### src/rtl/instr_encoder_pkg.sv
`default_nettype none
// ============================================================================
// instr_encoder_pkg
// Shared RV32I opcode definitions, widths, NOP word, error codes and format
// classes used by the instruction encoder.
// Revision: 1.0 - initial release
// ============================================================================
package instr_encoder_pkg;

    localparam int WIDTH = 32;

    // Base RV32I opcodes
    localparam logic [6:0] OPC_R     = 7'b0110011;
    localparam logic [6:0] OPC_I     = 7'b0010011;
    localparam logic [6:0] OPC_LOAD  = 7'b0000011;
    localparam logic [6:0] OPC_JALR  = 7'b1100111;
    localparam logic [6:0] OPC_S     = 7'b0100011;
    localparam logic [6:0] OPC_B     = 7'b1100011;
    localparam logic [6:0] OPC_J     = 7'b1101111;
    localparam logic [6:0] OPC_LUI   = 7'b0110111;
    localparam logic [6:0] OPC_AUIPC = 7'b0010111;

    // addi x0,x0,0 - emitted in place of any rejected bundle
    localparam logic [WIDTH-1:0] NOP_INSTR = 32'h0000_0013;

    typedef enum logic [1:0] {
        ERR_NONE   = 2'd0,
        ERR_OPCODE = 2'd1,
        ERR_RANGE  = 2'd2,
        ERR_ALIGN  = 2'd3
    } err_code_e;

    typedef enum logic [2:0] {
        FMT_R     = 3'd0,
        FMT_I     = 3'd1,
        FMT_SHIFT = 3'd2,
        FMT_S     = 3'd3,
        FMT_B     = 3'd4,
        FMT_J     = 3'd5,
        FMT_BAD   = 3'd6
    } fmt_e;

    // True when imm equals the sign-extension of its low 'bits' bits
    function automatic logic imm_fits(input logic [WIDTH-1:0] imm, input int unsigned bits);
        logic [WIDTH-1:0] ext;
        ext = imm << (WIDTH - bits);
        ext = $unsigned($signed(ext) >>> (WIDTH - bits));
        return ext == imm;
    endfunction

endpackage
`default_nettype wire

### src/rtl/instr_encoder_pack.sv
`default_nettype none
// ============================================================================
// instr_pack
// Combinational packer: turns a classified field bundle into a 32-bit RV32I
// instruction word.
// Revision: 1.0 - initial release
// ============================================================================
module instr_pack
    import instr_encoder_pkg::*;
(
    input  fmt_e             fmt_i,
    input  logic [6:0]       opcode_i,
    input  logic [4:0]       rd_i,
    input  logic [4:0]       rs1_i,
    input  logic [4:0]       rs2_i,
    input  logic [2:0]       funct3_i,
    input  logic [6:0]       funct7_i,
    input  logic [WIDTH-1:0] imm_i,
    output logic [WIDTH-1:0] instr_o
);

    // Upper immediate bits are only range-checked, never packed
    logic unused_imm_hi;
    assign unused_imm_hi = ^imm_i[WIDTH-1:21];

    // Field placement per instruction format
    always_comb begin
        instr_o = NOP_INSTR;
        case (fmt_i)
            FMT_R:     instr_o = {funct7_i, rs2_i, rs1_i, funct3_i, rd_i, opcode_i};
            FMT_I:     instr_o = {imm_i[11:0], rs1_i, funct3_i, rd_i, opcode_i};
            FMT_SHIFT: instr_o = {funct7_i, imm_i[4:0], rs1_i, funct3_i, rd_i, opcode_i};
            FMT_S:     instr_o = {imm_i[11:5], rs2_i, rs1_i, funct3_i, imm_i[4:0], opcode_i};
            FMT_B:     instr_o = {imm_i[12], imm_i[10:5], rs2_i, rs1_i, funct3_i,
                                  imm_i[4:1], imm_i[11], opcode_i};
            FMT_J:     instr_o = {imm_i[20], imm_i[10:1], imm_i[11], imm_i[19:12],
                                  rd_i, opcode_i};
            default:   instr_o = NOP_INSTR;
        endcase
    end

endmodule
`default_nettype wire

### src/rtl/instr_encoder.sv
`default_nettype none
// ============================================================================
// instr_encoder
// Two-stage elastic RV32I encoder: S1 validates and classifies a field
// bundle, S2 holds the packed word with its sequential byte address.
// Revision: 1.0 - initial release
// ============================================================================
module instr_encoder
    import instr_encoder_pkg::*;
#(
    parameter logic [WIDTH-1:0] BASE_ADDR = '0
) (
    input  logic             clk,
    input  logic             rst,
    input  logic             in_valid,
    output logic             in_ready,
    input  logic [6:0]       in_opcode,
    input  logic [4:0]       in_rd,
    input  logic [4:0]       in_rs1,
    input  logic [4:0]       in_rs2,
    input  logic [2:0]       in_funct3,
    input  logic [6:0]       in_funct7,
    input  logic [WIDTH-1:0] in_imm,
    output logic             out_valid,
    input  logic             out_ready,
    output logic [WIDTH-1:0] out_instr,
    output logic [WIDTH-1:0] out_addr,
    output logic             out_err,
    output logic [1:0]       out_err_code,
    output logic [15:0]      err_count
);

    // S1 registers
    logic             s1_valid_q;
    logic [6:0]       s1_opcode_q;
    logic [4:0]       s1_rd_q, s1_rs1_q, s1_rs2_q;
    logic [2:0]       s1_funct3_q;
    logic [6:0]       s1_funct7_q;
    logic [WIDTH-1:0] s1_imm_q;
    fmt_e             s1_fmt_q;
    err_code_e        s1_err_q;

    // S2 / output registers
    logic             out_valid_q;
    logic [WIDTH-1:0] out_instr_q;
    logic             out_err_q;
    err_code_e        out_err_code_q;
    logic [WIDTH-1:0] addr_q;
    logic [15:0]      err_count_q;

    fmt_e             fmt_d;
    err_code_e        err_d;
    logic [WIDTH-1:0] packed_word;
    logic             s2_load;
    logic             out_fire;

    assign s2_load  = !out_valid_q || out_ready;
    assign in_ready = !s1_valid_q || s2_load;
    assign out_fire = out_valid_q && out_ready;

    // Classify the incoming bundle; error priority opcode > range > alignment
    always_comb begin
        fmt_d = FMT_BAD;
        err_d = ERR_OPCODE;
        case (in_opcode)
            OPC_R: begin
                fmt_d = FMT_R;
                err_d = ERR_NONE;
            end
            OPC_I, OPC_LOAD, OPC_JALR: begin
                // Shift-immediates use funct7 in the top bits and a 5-bit shamt
                if (in_opcode == OPC_I && (in_funct3 == 3'b001 || in_funct3 == 3'b101)) begin
                    fmt_d = FMT_SHIFT;
                    err_d = (in_imm[WIDTH-1:5] == '0) ? ERR_NONE : ERR_RANGE;
                end else begin
                    fmt_d = FMT_I;
                    err_d = imm_fits(in_imm, 12) ? ERR_NONE : ERR_RANGE;
                end
            end
            OPC_S: begin
                fmt_d = FMT_S;
                err_d = imm_fits(in_imm, 12) ? ERR_NONE : ERR_RANGE;
            end
            OPC_B: begin
                fmt_d = FMT_B;
                if (!imm_fits(in_imm, 13))  err_d = ERR_RANGE;
                else if (in_imm[0])         err_d = ERR_ALIGN;
                else                        err_d = ERR_NONE;
            end
            OPC_J: begin
                fmt_d = FMT_J;
                if (!imm_fits(in_imm, 21))  err_d = ERR_RANGE;
                else if (in_imm[0])         err_d = ERR_ALIGN;
                else                        err_d = ERR_NONE;
            end
            default: begin
                fmt_d = FMT_BAD;
                err_d = ERR_OPCODE;
            end
        endcase
    end

    // S1: capture the bundle and its classification whenever it can accept
    always_ff @(posedge clk) begin
        if (rst) begin
            s1_valid_q  <= 1'b0;
            s1_opcode_q <= '0;
            s1_rd_q     <= '0;
            s1_rs1_q    <= '0;
            s1_rs2_q    <= '0;
            s1_funct3_q <= '0;
            s1_funct7_q <= '0;
            s1_imm_q    <= '0;
            s1_fmt_q    <= FMT_BAD;
            s1_err_q    <= ERR_NONE;
        end else if (in_ready) begin
            s1_valid_q <= in_valid;
            if (in_valid) begin
                s1_opcode_q <= in_opcode;
                s1_rd_q     <= in_rd;
                s1_rs1_q    <= in_rs1;
                s1_rs2_q    <= in_rs2;
                s1_funct3_q <= in_funct3;
                s1_funct7_q <= in_funct7;
                s1_imm_q    <= in_imm;
                s1_fmt_q    <= fmt_d;
                s1_err_q    <= err_d;
            end
        end
    end

    instr_pack u_pack (
        .fmt_i    (s1_fmt_q),
        .opcode_i (s1_opcode_q),
        .rd_i     (s1_rd_q),
        .rs1_i    (s1_rs1_q),
        .rs2_i    (s1_rs2_q),
        .funct3_i (s1_funct3_q),
        .funct7_i (s1_funct7_q),
        .imm_i    (s1_imm_q),
        .instr_o  (packed_word)
    );

    // S2: load the packed word (NOP when rejected); hold while stalled
    always_ff @(posedge clk) begin
        if (rst) begin
            out_valid_q    <= 1'b0;
            out_instr_q    <= NOP_INSTR;
            out_err_q      <= 1'b0;
            out_err_code_q <= ERR_NONE;
        end else if (s2_load) begin
            out_valid_q <= s1_valid_q;
            if (s1_valid_q) begin
                out_instr_q    <= (s1_err_q == ERR_NONE) ? packed_word : NOP_INSTR;
                out_err_q      <= (s1_err_q != ERR_NONE);
                out_err_code_q <= s1_err_q;
            end
        end
    end

    // Address and saturating error counters advance on output handshakes
    always_ff @(posedge clk) begin
        if (rst) begin
            addr_q      <= BASE_ADDR;
            err_count_q <= '0;
        end else if (out_fire) begin
            addr_q <= addr_q + WIDTH'(4);
            if (out_err_q && err_count_q != 16'hFFFF) begin
                err_count_q <= err_count_q + 16'd1;
            end
        end
    end

    assign out_valid    = out_valid_q;
    assign out_instr    = out_instr_q;
    assign out_addr     = addr_q;
    assign out_err      = out_err_q;
    assign out_err_code = out_err_code_q;
    assign err_count    = err_count_q;

endmodule
`default_nettype wire
### config.mk
export PLATFORM = asap7
export DESIGN_NAME = instr_encoder
export DESIGN_NICKNAME = d
export VERILOG_FILES = /design/src/rtl/instr_encoder_pkg.sv /design/src/rtl/instr_encoder_pack.sv /design/src/rtl/instr_encoder.sv
export SDC_FILE = /design/constraint.sdc
export NUM_CORES = 1
export LEC_CHECK = 0
export BUFFER_PORTS_ARGS = -buffer_cell BUFx2_ASAP7_75t_R
export CORE_MARGIN = 3
export CORE_UTILIZATION = 50
export CORNER = WC
export CTS_BUF_LIST = BUFx4_ASAP7_75t_R BUFx8_ASAP7_75t_R
export DETAILED_ROUTE_END_ITERATION = 8
export GPL_ROUTABILITY_DRIVEN = 0
export HOLD_SLACK_MARGIN = 15.0
export PLACE_DENSITY = 0.73
export SYNTH_ARGS = -nofsm -noshare
export SYNTH_HDL_FRONTEND = slang
export SYNTH_SLANG_ARGS = --single-unit
export TNS_END_PERCENT = 1
### constraint.sdc
# times in ps, capacitances in fF
create_clock -name clk -period 1230 [get_ports clk]
set_input_delay 369 -clock clk [delete_from_list [all_inputs] [get_ports clk]]
set_output_delay 369 -clock clk [all_outputs]
set_load 2 [all_outputs]
; ---- After elaboration in Yosys (flattened, before gate mapping)
; Cells that the tools add are included.
[op_classes]
addsub = 2
n_eq_ne = 18
n_mux = 11
reduce_logical = 16
[ops]
columns = operator, n
row1 = $pmux 32 s6, 1
row2 = $add 32x3->32 const B, 1
row3 = $mux 32, 1
row4 = $logic_not 27->1, 1
row5 = $eq 7x7->1 const B, 3
row6 = $eq 20x20->1, 1
row7 = $eq 19x19->1, 1
row8 = $add 16x1->16 const B, 1
row9 = $ne 16x16->1 const B, 1
row10 = $pmux 3 s5, 1
row11 = $eq 7x6->1 const B, 2
row12 = $mux 2, 7
row13 = $eq 11x11->1, 1
row14 = $pmux 2 s5, 1
row15 = $eq 3x3->1 const B, 3
row16 = $eq 7x2->1 const B, 1
row17 = $eq 7x5->1 const B, 1
row18 = $eq 3x1->1 const B, 2
row19 = $eq 3x2->1 const B, 2
row20 = $reduce_and 2->1, 3
row21 = $logic_and 1x1->1, 3
row22 = $logic_not 3->1, 1
row23 = $logic_or 1x1->1, 3
row24 = $reduce_or 3->1, 1
row25 = 3 further kinds, 4
[totals]
regBits = 143
inputBits = 68
output_inout_bits = 85

; ---- Depth between registers and ports, before layout
; Gate-level depths: netlist of run 1.
[logic_depth]
word_depth = 5
ltp_mapped = 8
depth_no_buf = 5

; ---- Cells and area by module
; Synthesis of run 1 repeated with hierarchy kept, for this count alone.
[hier_totals]
hier_cells = 1005
hier_area_um2 = 120.606
[by_module_without_submodules]
columns = module, instances, cells_each, area_each_um2
row1 = instr_encoder, 1, 895, 109.204
row2 = instr_pack, 1, 110, 11.402

; ---- Least setup slack after synthesis of run 1
; Ideal clock, no wire load.
[synth_path]
path_type = input-to-output
startpoint = input out_ready
endpoint = output in_ready
t_arrival_ps = 477.5
t_required_ps = 861.0
slack_ps = 383.5
path_stages = 2
path_cell_list = OR3x1 BUFx2
[synth_via]
elab_chain_len = 2
[synth_lines]
columns = item, line
row1 = from (decl), instr_encoder.sv:25  ; input logic out_ready,
row2 = $logic_or 1x1->1, instr_encoder.sv:57  ; assign s2_load = !out_valid_q || out_ready;
row3 = $logic_or 1x1->1, instr_encoder.sv:58  ; assign in_ready = !s1_valid_q || s2_load;
row4 = to (decl), instr_encoder.sv:16  ; output logic in_ready,
; No other way between the ends.

; ---- Worst setup path after layout of run 1
; Same ends and word-level chain as after synthesis.

==> impl_metrics.tcl, run 1 <==
set metrics [dict create \
    ioPinCount 153 \
    cts-root-buf "BUFx4" \
    drv_slew 0 \
    setup_viol 0 \
    grt_util_all_layers 0.0664 \
    worstSetupPathType "in2out" \
    yosysMostFrequentCell "DFFHQNx1" \
    cts_buffers 17 \
    ant_nets 0 \
    grt_start_max_net_pins 101 \
    p_leak_nw 1470 \
    die-area_sq_um 420 \
    drt_pre_antenna_iters 4 \
    synthArstFlopShare 0 \
    start_kind "input pin" \
    synth_ff_type "DFFHQNx1" \
    layout.nets 971 \
    synth_top_area_cell "DFFHQNx1" \
    ctsResizeCount 0 \
    m4_length_microns 297 \
    dp_hpwl_mm 1.81 \
    die_h_microns 20.5 \
    hold_path_end "out_valid" \
    ys_top_cells_by_count "DFFHQNx1, INVx1, BUFx2" \
    hold-worst-slack_ps 80.7 \
    finalPower_uw 226 \
    synth_warnings 1 \
    clkSinkCount 141 \
    syn_avg_cell_area_sq_um 0.125 \
    seq_area_frac_synth 0.391 \
    ys_types 38 \
    num_rows 52 \
    htreeDepth 4 \
    antennaDiodeCount 0 \
    cp_max_fo 22 \
    timing.setup.tns_ps 0 \
    ir_worst_vdd_mv 0.771 \
    synth_cells 841 \
    clock_path_buffers 2 \
    final_area_sq_um 116 \
    placed_cells 988 \
    cts_setup_buffers 0 \
    worstPathArrival_ps 604 \
    worst-endpoint-required_ps 861 \
    start_util 0.518 \
    cts_hold_buf 0 \
    stdcell_count 1020 \
    fmax_mhz 1030 \
    synthesis.area_sq_um 105 \
    grt_pass1_vias 6766 \
    layout-drive-gt1-share 0.378 \
    cap_violations 0 \
    drt_first_iter_violations 163 \
    worstRegToRegCells 6 \
    hold_depth 1 \
    wire_per_inst_microns 2.32 \
    via_per_inst 7.23 \
    clk_latency_ps 115 \
    run_status "finished clean" \
    area_growth_pct 10.2 \
    ff2ff_setup_slack_ps 612 \
    hold_path_class "reg2reg" \
    tightest_slew_ps 253 \
    finalCritPeriodShare 0.791 \
    hold_viol 0 \
    post_dp_cell_area_sq_um 111 \
    synth_top_area_frac 0.391 \
    ys_top_cells_by_area "DFFHQNx1, BUFx2, OA211x2" \
    num_vias 7374 \
    rsz0062_at_grt "no" \
    worstSetupEndpointType "primary output" \
    r2r_start "out_valid" \
    core_sq_um 203 \
    routed_wl_mm 2.37 \
    holdCritStartpoint "s1_valid_q" \
    cts.clk_slew.worst_paths_ps 25 \
    grt-ovfl-total 0 \
    regToRegEndpoint "s1_err_q[0]" \
    grt_pass1_wl_mm 3.55 \
    cts_tree "done" \
    portBuffers 150 \
    wl_m2_microns 886 \
    ys_ff_latch 141 \
    power.density_nw_per_um2 1950 \
    fin_skew_ps 7.21 \
    drc 0 \
    min_period_ps 973 \
    dieWidth_microns 20.5 \
    maxSlewHeadroom 0.210 \
    wl_m3_mm 1.04 \
]
## cell families after synthesis
kind of cell,after synthesis,synth area share
DFF,141,0.391
other,1,0.000416
buffers and inverters,228,0.129
xor gates and xnor gates,17,0.0267
and+or+nand+nor,240,0.217
AOI/OAI and AO/OA,214,0.236
## worst max-delay path, stage by stage
cell and delay [ps]:
BUFx2 28, OR3x1 124, BUFx2 75
## per-stage QoR
stage               setup slack [ps]  utilization
floorplan                        384            -
global placement                 254        0.547
detailed placement               255        0.547
CTS                              255        0.571
global route                     242        0.571
finish                           257        0.571
## final cells by class
class                      instances  area, sq um
clock buffer                      18         3.08
inverter                         117         5.16
clock inverter                    14         1.76
tap                              104         3.03
fill                            1182         87.2
timing repair buffer             153         11.2
multi-input combinational        471         50.5
sequential                       141         41.1
tie                                2       0.0875
## routing by layer
layer,up-vias,share of wire,GRT usage
M1,2969,-,-
M2,3932,0.37,0.141
M3,370,0.44,0.119
M4,101,0.13,0.0400
M5,2,0.062,0.0273
M6,0,0,0
M7,-,0,0
## power breakdown
part / internal (mW) / switching [mW]
sequential: 0.111 / 0.00284
combinational: 0.0109 / 0.0117
clock: 0.0430 / 0.0448
total: 0.165 / 0.0593
## sequential cells by signal, summed over array words and instances, names as in the netlist
name and cells:
out_valid 1, s1_rs1_q 5, s1_rs2_q 5, out_instr 32
s1_opcode_q 7, s1_err_q 2, s1_imm_q 21, s1_funct3_q 3
out_addr 30, out_err 1, err_count 16, s1_fmt_q 3
out_err_code 2, s1_funct7_q 7, s1_rd_q 5, s1_valid_q 1
## worst max-delay path by stage
| stage | to | cells after the start | startpoint | slack, ps |
|---|---|---|---|---|
| 4_1_cts | in_ready | 3 | out_ready | 255 |
| 5_1_grt | in_ready | 3 | out_ready | 242 |
| 2_1_floorplan | in_ready | 2 | out_ready | 384 |
| 3_5_place_dp | in_ready | 3 | out_ready | 255 |
| 3_3_place_gp | in_ready | 3 | out_ready | 254 |
| 6_report | in_ready | 3 | out_ready | 257 |
## placed cells by master, fill, tap and decap left out, types with 9 or more instances in the layout
| cell type | instances |
|---|---|
| BUFx2 | 152 |
| DFFHQNx1 | 141 |
| INVx1 | 116 |
| OA211x2 | 64 |
| NAND2x1 | 58 |
| AO21x1 | 51 |
| AND2x2 | 49 |
| OR3x1 | 29 |
| AND3x1 | 24 |
| AO221x1 | 22 |
| OR4x1 | 22 |
| AOI21x1 | 17 |
| BUFx8 | 17 |
| OR2x2 | 12 |
| OAI22x1 | 12 |
| AO22x1 | 12 |
| AO32x1 | 11 |
| OAI21x1 | 11 |
| XNOR2x2 | 11 |
| OA21x2 | 10 |
| OR5x1 | 9 |
No activity file was read; power rests on OpenSTA's default activity.
==> run 2: changes to the inputs <==
==> constraint.sdc (replaced) <==
# times in ps, capacitances in fF
create_clock -name clk -period 940 [get_ports clk]
set_input_delay 282 -clock clk [delete_from_list [all_inputs] [get_ports clk]]
set_output_delay 282 -clock clk [all_outputs]
set_load 2 [all_outputs]
==> run 2 against run 1 <==
Net effect:
- non-clock buffer count up 3
- die area stayed put
- via count grew 1.5%
- critical path type unchanged
- largest power group unchanged
==> impl_metrics.tcl, run 2 (synthesis results as in run 1) <==
set metrics [dict create \
    grt.m4_usage 0.0442 \
    clock_path_buffers 2 \
    clk_latency_ps 115 \
    placed_cells 991 \
    finalPower_uw 295 \
    stdcell_count 1023 \
    ir_worst_vdd_mv 0.975 \
    gr-usage-m2 0.134 \
    run_status "finished clean" \
    setup_viol 0 \
    drt_pre_antenna_iters 4 \
    cts.clk_slew.worst_paths_ps 24 \
    cts_hold_buf 0 \
    maxSlewHeadroom 0.242 \
    ioPinCount 153 \
    portBuffers 150 \
    num_rows 52 \
    fin_skew_ps 7.41 \
    ctsResizeCount 0 \
    start_util 0.518 \
    worstPathArrival_ps 458 \
    grt_util_all_layers 0.0666 \
    cts_buffers 17 \
    ant_nets 0 \
    min_period_ps 740 \
    drt_first_iter_violations 248 \
    grt_pass1_vias 6713 \
    clkSinkCount 141 \
    finalCritPeriodShare 0.788 \
    path_cells "BUFx2 > OR3x1 > BUFx2" \
    htreeDepth 4 \
    top_usage_layer "M2" \
    start_kind "input pin" \
    worstSetupPathType "in2out" \
    m3_usage 0.124 \
    dieWidth_microns 20.5 \
    worst-endpoint-required_ps 658 \
    power.density_nw_per_um2 2550 \
    drv_slew 0 \
    final_area_sq_um 116 \
    grt_pass1_wl_mm 3.56 \
    worstSetupEndpointType "primary output" \
    die_h_microns 20.5 \
    p_leak_nw 1470 \
    hold_viol 0 \
    drc 0 \
    via_per_inst 7.32 \
    hold-worst-slack_ps 79.4 \
    post_dp_cell_area_sq_um 111 \
    cts_tree "done" \
    layout-drive-gt1-share 0.380 \
    crit_slowest_cell "OR3x1" \
    place_ws_ps 195 \
    final_cell_mix "BUFx2, DFFHQNx1, INVx1" \
    finish.utilization 0.570 \
    routed_wl_mm 2.39 \
    cap_violations 0 \
    cts_setup_buffers 0 \
    mostFrequentLayoutCell "BUFx2" \
    cts-root-buf "BUFx4" \
    layout.nets 974 \
    rsz0062_at_grt "no" \
    die-area_sq_um 420 \
    critPathMaxStageDelay_ps 84 \
    core_sq_um 203 \
    finalWorstSetupSlack_ps 200 \
    crit_top_cell "BUFx2" \
    cp_max_fo 9 \
    antennaDiodeCount 0 \
    hold_path_class "reg2reg" \
    fmax_mhz 1350 \
    num_vias 7488 \
    area_growth_pct 10.1 \
    largest_register_ffs 32 \
    dp_hpwl_mm 1.84 \
    grt-ovfl-total 0 \
    wire_per_inst_microns 2.33 \
    tightest_slew_ps 243 \
    grt_start_max_net_pins 63 \
    timing.setup.tns_ps 0 \
]
-- run 2: worst max-delay path: cells and delay by family --
| kind | cells | cell delay, ps |
|---|---|---|
| simple gates | 1 | 84 |
| buf+inv | 2 | 89 |
-- run 2: final timing paths --
check              endpoint        from  slack, ps  cells past startpoint
min reg2reg       out_valid  s1_valid_q         79                      1
min               out_valid  s1_valid_q         79                      1
max reg2reg  s1_funct3_q[2]   out_valid        379                      5
max                in_ready   out_ready        200                      3
-- run 2: metal layers --
metal	part of all wire	wire, microns
M6	0	0
M4	0.13	312
M7	0	0
M2	0.37	871
M3	0.45	1060
M5	0.058	138
-- run 2: report_power, final --
group          total (mW)  internal, mW  switching [mW]  leakage [nW]
Sequential          0.150         0.145         0.00377           378
Combinational      0.0307        0.0142          0.0154          1020
Clock               0.115        0.0624          0.0523          80.6
-- run 2: area by class of cell --
type | count | area (sq um)
Clock buffer | 22 | 3.70
Tie cell | 2 | 0.0875
Sequential cell | 141 | 41.1
Inverter | 117 | 5.16
Tap cell | 104 | 3.03
Multi-Input combinational cell | 471 | 50.5
Fill cell | 1122 | 87.4
Timing Repair Buffer | 156 | 11.4
Clock inverter | 10 | 0.758
==> run 3: changes to the inputs <==
--- a/config.mk
+++ b/config.mk
@@ -5,6 +5,7 @@
 export SDC_FILE = /design/constraint.sdc
 export NUM_CORES = 1
 export LEC_CHECK = 0
+export ABC_AREA = 1
 export BUFFER_PORTS_ARGS = -buffer_cell BUFx2_ASAP7_75t_R
 export CORE_MARGIN = 3
 export CORE_UTILIZATION = 50
@@ -13,7 +14,7 @@
 export DETAILED_ROUTE_END_ITERATION = 8
 export GPL_ROUTABILITY_DRIVEN = 0
 export HOLD_SLACK_MARGIN = 15.0
-export PLACE_DENSITY = 0.73
+export PLACE_DENSITY = 0.75
 export SYNTH_ARGS = -nofsm -noshare
 export SYNTH_HDL_FRONTEND = slang
 export SYNTH_SLANG_ARGS = --single-unit
==> constraint.sdc (replaced) <==
# times in ps, capacitances in fF
create_clock -name clk -period 660 [get_ports clk]
set_input_delay 198 -clock clk [delete_from_list [all_inputs] [get_ports clk]]
set_output_delay 198 -clock clk [all_outputs]
set_load 2 [all_outputs]
==> run 3 against run 2 <==
Net effect:
- clock power is 40% higher
- global-route usage is 0.23 points higher
- routed wire length is 6.7% higher
- final area is 11% higher
- register-to-register slack worse by 230 ps
- setup slack worse by 120 ps
- core utilization is 1.7 points higher
- critical path depth is 2 higher
- largest power group unchanged
- power is 44% higher
- flip-flop and latch count stayed put
==> impl_metrics.tcl, run 3 <==
set metrics [dict create \
    setup_viol 0 \
    multi_input_area_sq_um 59.0 \
    hold_viol 0 \
    drt_pre_antenna_iters 4 \
    dp_hpwl_mm 2.03 \
    cp_max_fo 9 \
    cts_setup_buffers 0 \
    worstPathArrival_ps 380 \
    crit_top_cell "BUFx2" \
    cts_hold_buf 0 \
    worst-endpoint-required_ps 462 \
    final_area_sq_um 128 \
    synth_top_area_frac 0.365 \
    power_frac_seq 0.496 \
    synth_xor_area_frac 0.0313 \
    ys_types 38 \
    seq_area_frac_synth 0.365 \
    worstSetupPathType "in2out" \
    synth_comb_area_leader "compound AO/OA/AOI/OAI gates" \
    clock_path_buffers 2 \
    drc 0 \
    die-area_sq_um 441 \
    maxSlewHeadroom 0.187 \
    final_cell_mix "INVx1, BUFx2, DFFHQNx1" \
    die_h_microns 21.0 \
    synth_compound_gate_area_share 0.257 \
    dieWidth_microns 21.0 \
    cts.clk_slew.worst_paths_ps 26 \
    core_sq_um 218 \
    p_clk_frac 0.378 \
    grt_pass1_vias 7310 \
    grt_start_max_net_pins 58 \
    clkSinkCount 141 \
    p_int_uw 309 \
    top_usage_layer "M2" \
    drv_slew 0 \
    cts_tree "done" \
    fmax_mhz 1730 \
    path_cells "BUFx2 > NOR2x1 > AND2x2 > INVx1 > BUFx2" \
    combPwrFrac 0.126 \
    ant_nets 0 \
    synth_simple_gate_area_frac 0.236 \
    syn_avg_cell_area_sq_um 0.120 \
    clk_latency_ps 119 \
    htreeDepth 4 \
    start_kind "input pin" \
    tightest_slew_ps 260 \
    drt_first_iter_violations 160 \
    crit_slowest_cell "BUFx2" \
    start_util 0.516 \
    min_period_ps 578 \
    synth_warnings 1 \
    m3_usage 0.126 \
    fin_skew_ps 11.0 \
    grt.m4_usage 0.0363 \
    seq_area_sq_um 41.1 \
    p_switching_uw 114 \
    via_per_inst 6.69 \
    synth_ff_type "DFFHQNx1" \
    ys_ff_latch 141 \
    synthesis.area_sq_um 113 \
    synth_top_area_cell "DFFHQNx1" \
    fillCellCount 1236 \
    hold_path_class "reg2reg" \
    p_sw_frac 0.269 \
    synthArstFlopShare 0 \
    rsz0062_at_grt "no" \
    grt_pass1_wl_mm 3.86 \
    wire_per_inst_microns 2.15 \
    grt-ovfl-total 0 \
    critPathMaxStageDelay_ps 47 \
    synth_cells 935 \
    ir_worst_vdd_mv 1.57 \
    ys_top_cells_by_count "INVx1, DFFHQNx1, OA21x2" \
    grt_util_all_layers 0.0689 \
    area_growth_pct 13.7 \
    cts-root-buf "BUFx4" \
    num_rows 54 \
    timing.setup.tns_ps 0 \
    ctsResizeCount 0 \
    ioPinCount 153 \
    yosysMostFrequentCell "INVx1" \
    antennaDiodeCount 0 \
    p_leak_nw 1630 \
    cap_violations 0 \
    post_dp_cell_area_sq_um 123 \
    cts_buffers 17 \
    ys_top_cells_by_area "DFFHQNx1, OA21x2, INVx1" \
    portBuffers 150 \
    gr-usage-m2 0.142 \
    largest_register_ffs 32 \
    run_status "finished clean" \
    power.density_nw_per_um2 3320 \
    synth_fa_ha_area_frac 0 \
    mostFrequentLayoutCell "INVx1" \
    num_vias 7905 \
    layout-drive-gt1-share 0.383 \
    routed_wl_mm 2.54 \
    layout.nets 1128 \
    finalCritPeriodShare 0.876 \
    worstSetupEndpointType "primary output" \
]
## run 3: changes by cell type after synthesis, moves of 12 or more
cell,delta
OA21x2,+106
NOR2x1,+71
BUFx2,-54
OA211x2,-51
INVx1,+45
AO221x1,-22
OR4x1,-21
AOI21x1,+16
AO22x1,+14
INVx2,+14
OAI21x1,+14
OR3x1,-14
OR2x2,-12
## run 3: final cells by class
cell class / instances / area share
tap: 108 / 0.0246
tie: 2 / 0.000683
multi-input combinational: 561 / 0.461
timing repair buffer: 160 / 0.0926
inverter: 177 / 0.0631
sequential: 141 / 0.321
clock buffer: 17 / 0.0227
clock inverter: 15 / 0.0141
## run 3: through the flow
stage | cells | setup WS [ps] | total power [mW] | utilization | hold slack (ps)
after floorplan | 936 | 132 | 0.260 | - | 73.1
after detailed placement | 1149 | 83.0 | 0.271 | 0.565 | 77.0
final | 1181 | 81.9 | 0.425 | 0.587 | 76.8
after global placement | 1149 | 85.3 | 0.271 | 0.565 | 75.2
after global routing | 1181 | 72.8 | 0.437 | 0.587 | 80.4
after CTS | 1181 | 83.4 | 0.427 | 0.587 | 76.9
## run 3: path summary, 6_finish.rpt
kind / start / end / slack (ps) / depth (start not counted)
max: out_ready / in_ready / 82 / 5
min: s1_opcode_q[4] / s1_opcode_q[4] / 77 / 1
max reg2reg: err_count[0] / err_count[7] / 152 / 9
min reg2reg: s1_opcode_q[4] / s1_opcode_q[4] / 77 / 1
## run 3: power groups by stage
stage	Clock, mW	Sequential, mW	Combinational [mW]
floorplan	0	0.217	0.0436
global placement	0	0.217	0.0535
detailed placement	0	0.218	0.0538
CTS	0.162	0.211	0.0540
global route	0.169	0.211	0.0569
finish	0.161	0.211	0.0537
## run 3: per-layer routing
layer	wire length, microns	part of all wire
M2	928	0.36
M5	195	0.077
M7	0	0
M3	1120	0.44
M6	0	0
M4	300	0.12
## run 3: critical path: cells and delay by family
kind | cells | cell delay (ps)
and+or+nand+nor | 2 | 84
buffers and inverters | 3 | 95
## run 3: logic make-up (layout without fill, tap and decap cells)
| family | Yosys count | in the layout |
|---|---|---|
| AO/OA/AOI/OAI | 267 | 267 |
| XOR/XNOR | 22 | 22 |
| buffers and inverters | 232 | 369 |
| flip-flops | 141 | 141 |
| other | 1 | 2 |
| AND/OR/NAND/NOR | 272 | 272 |
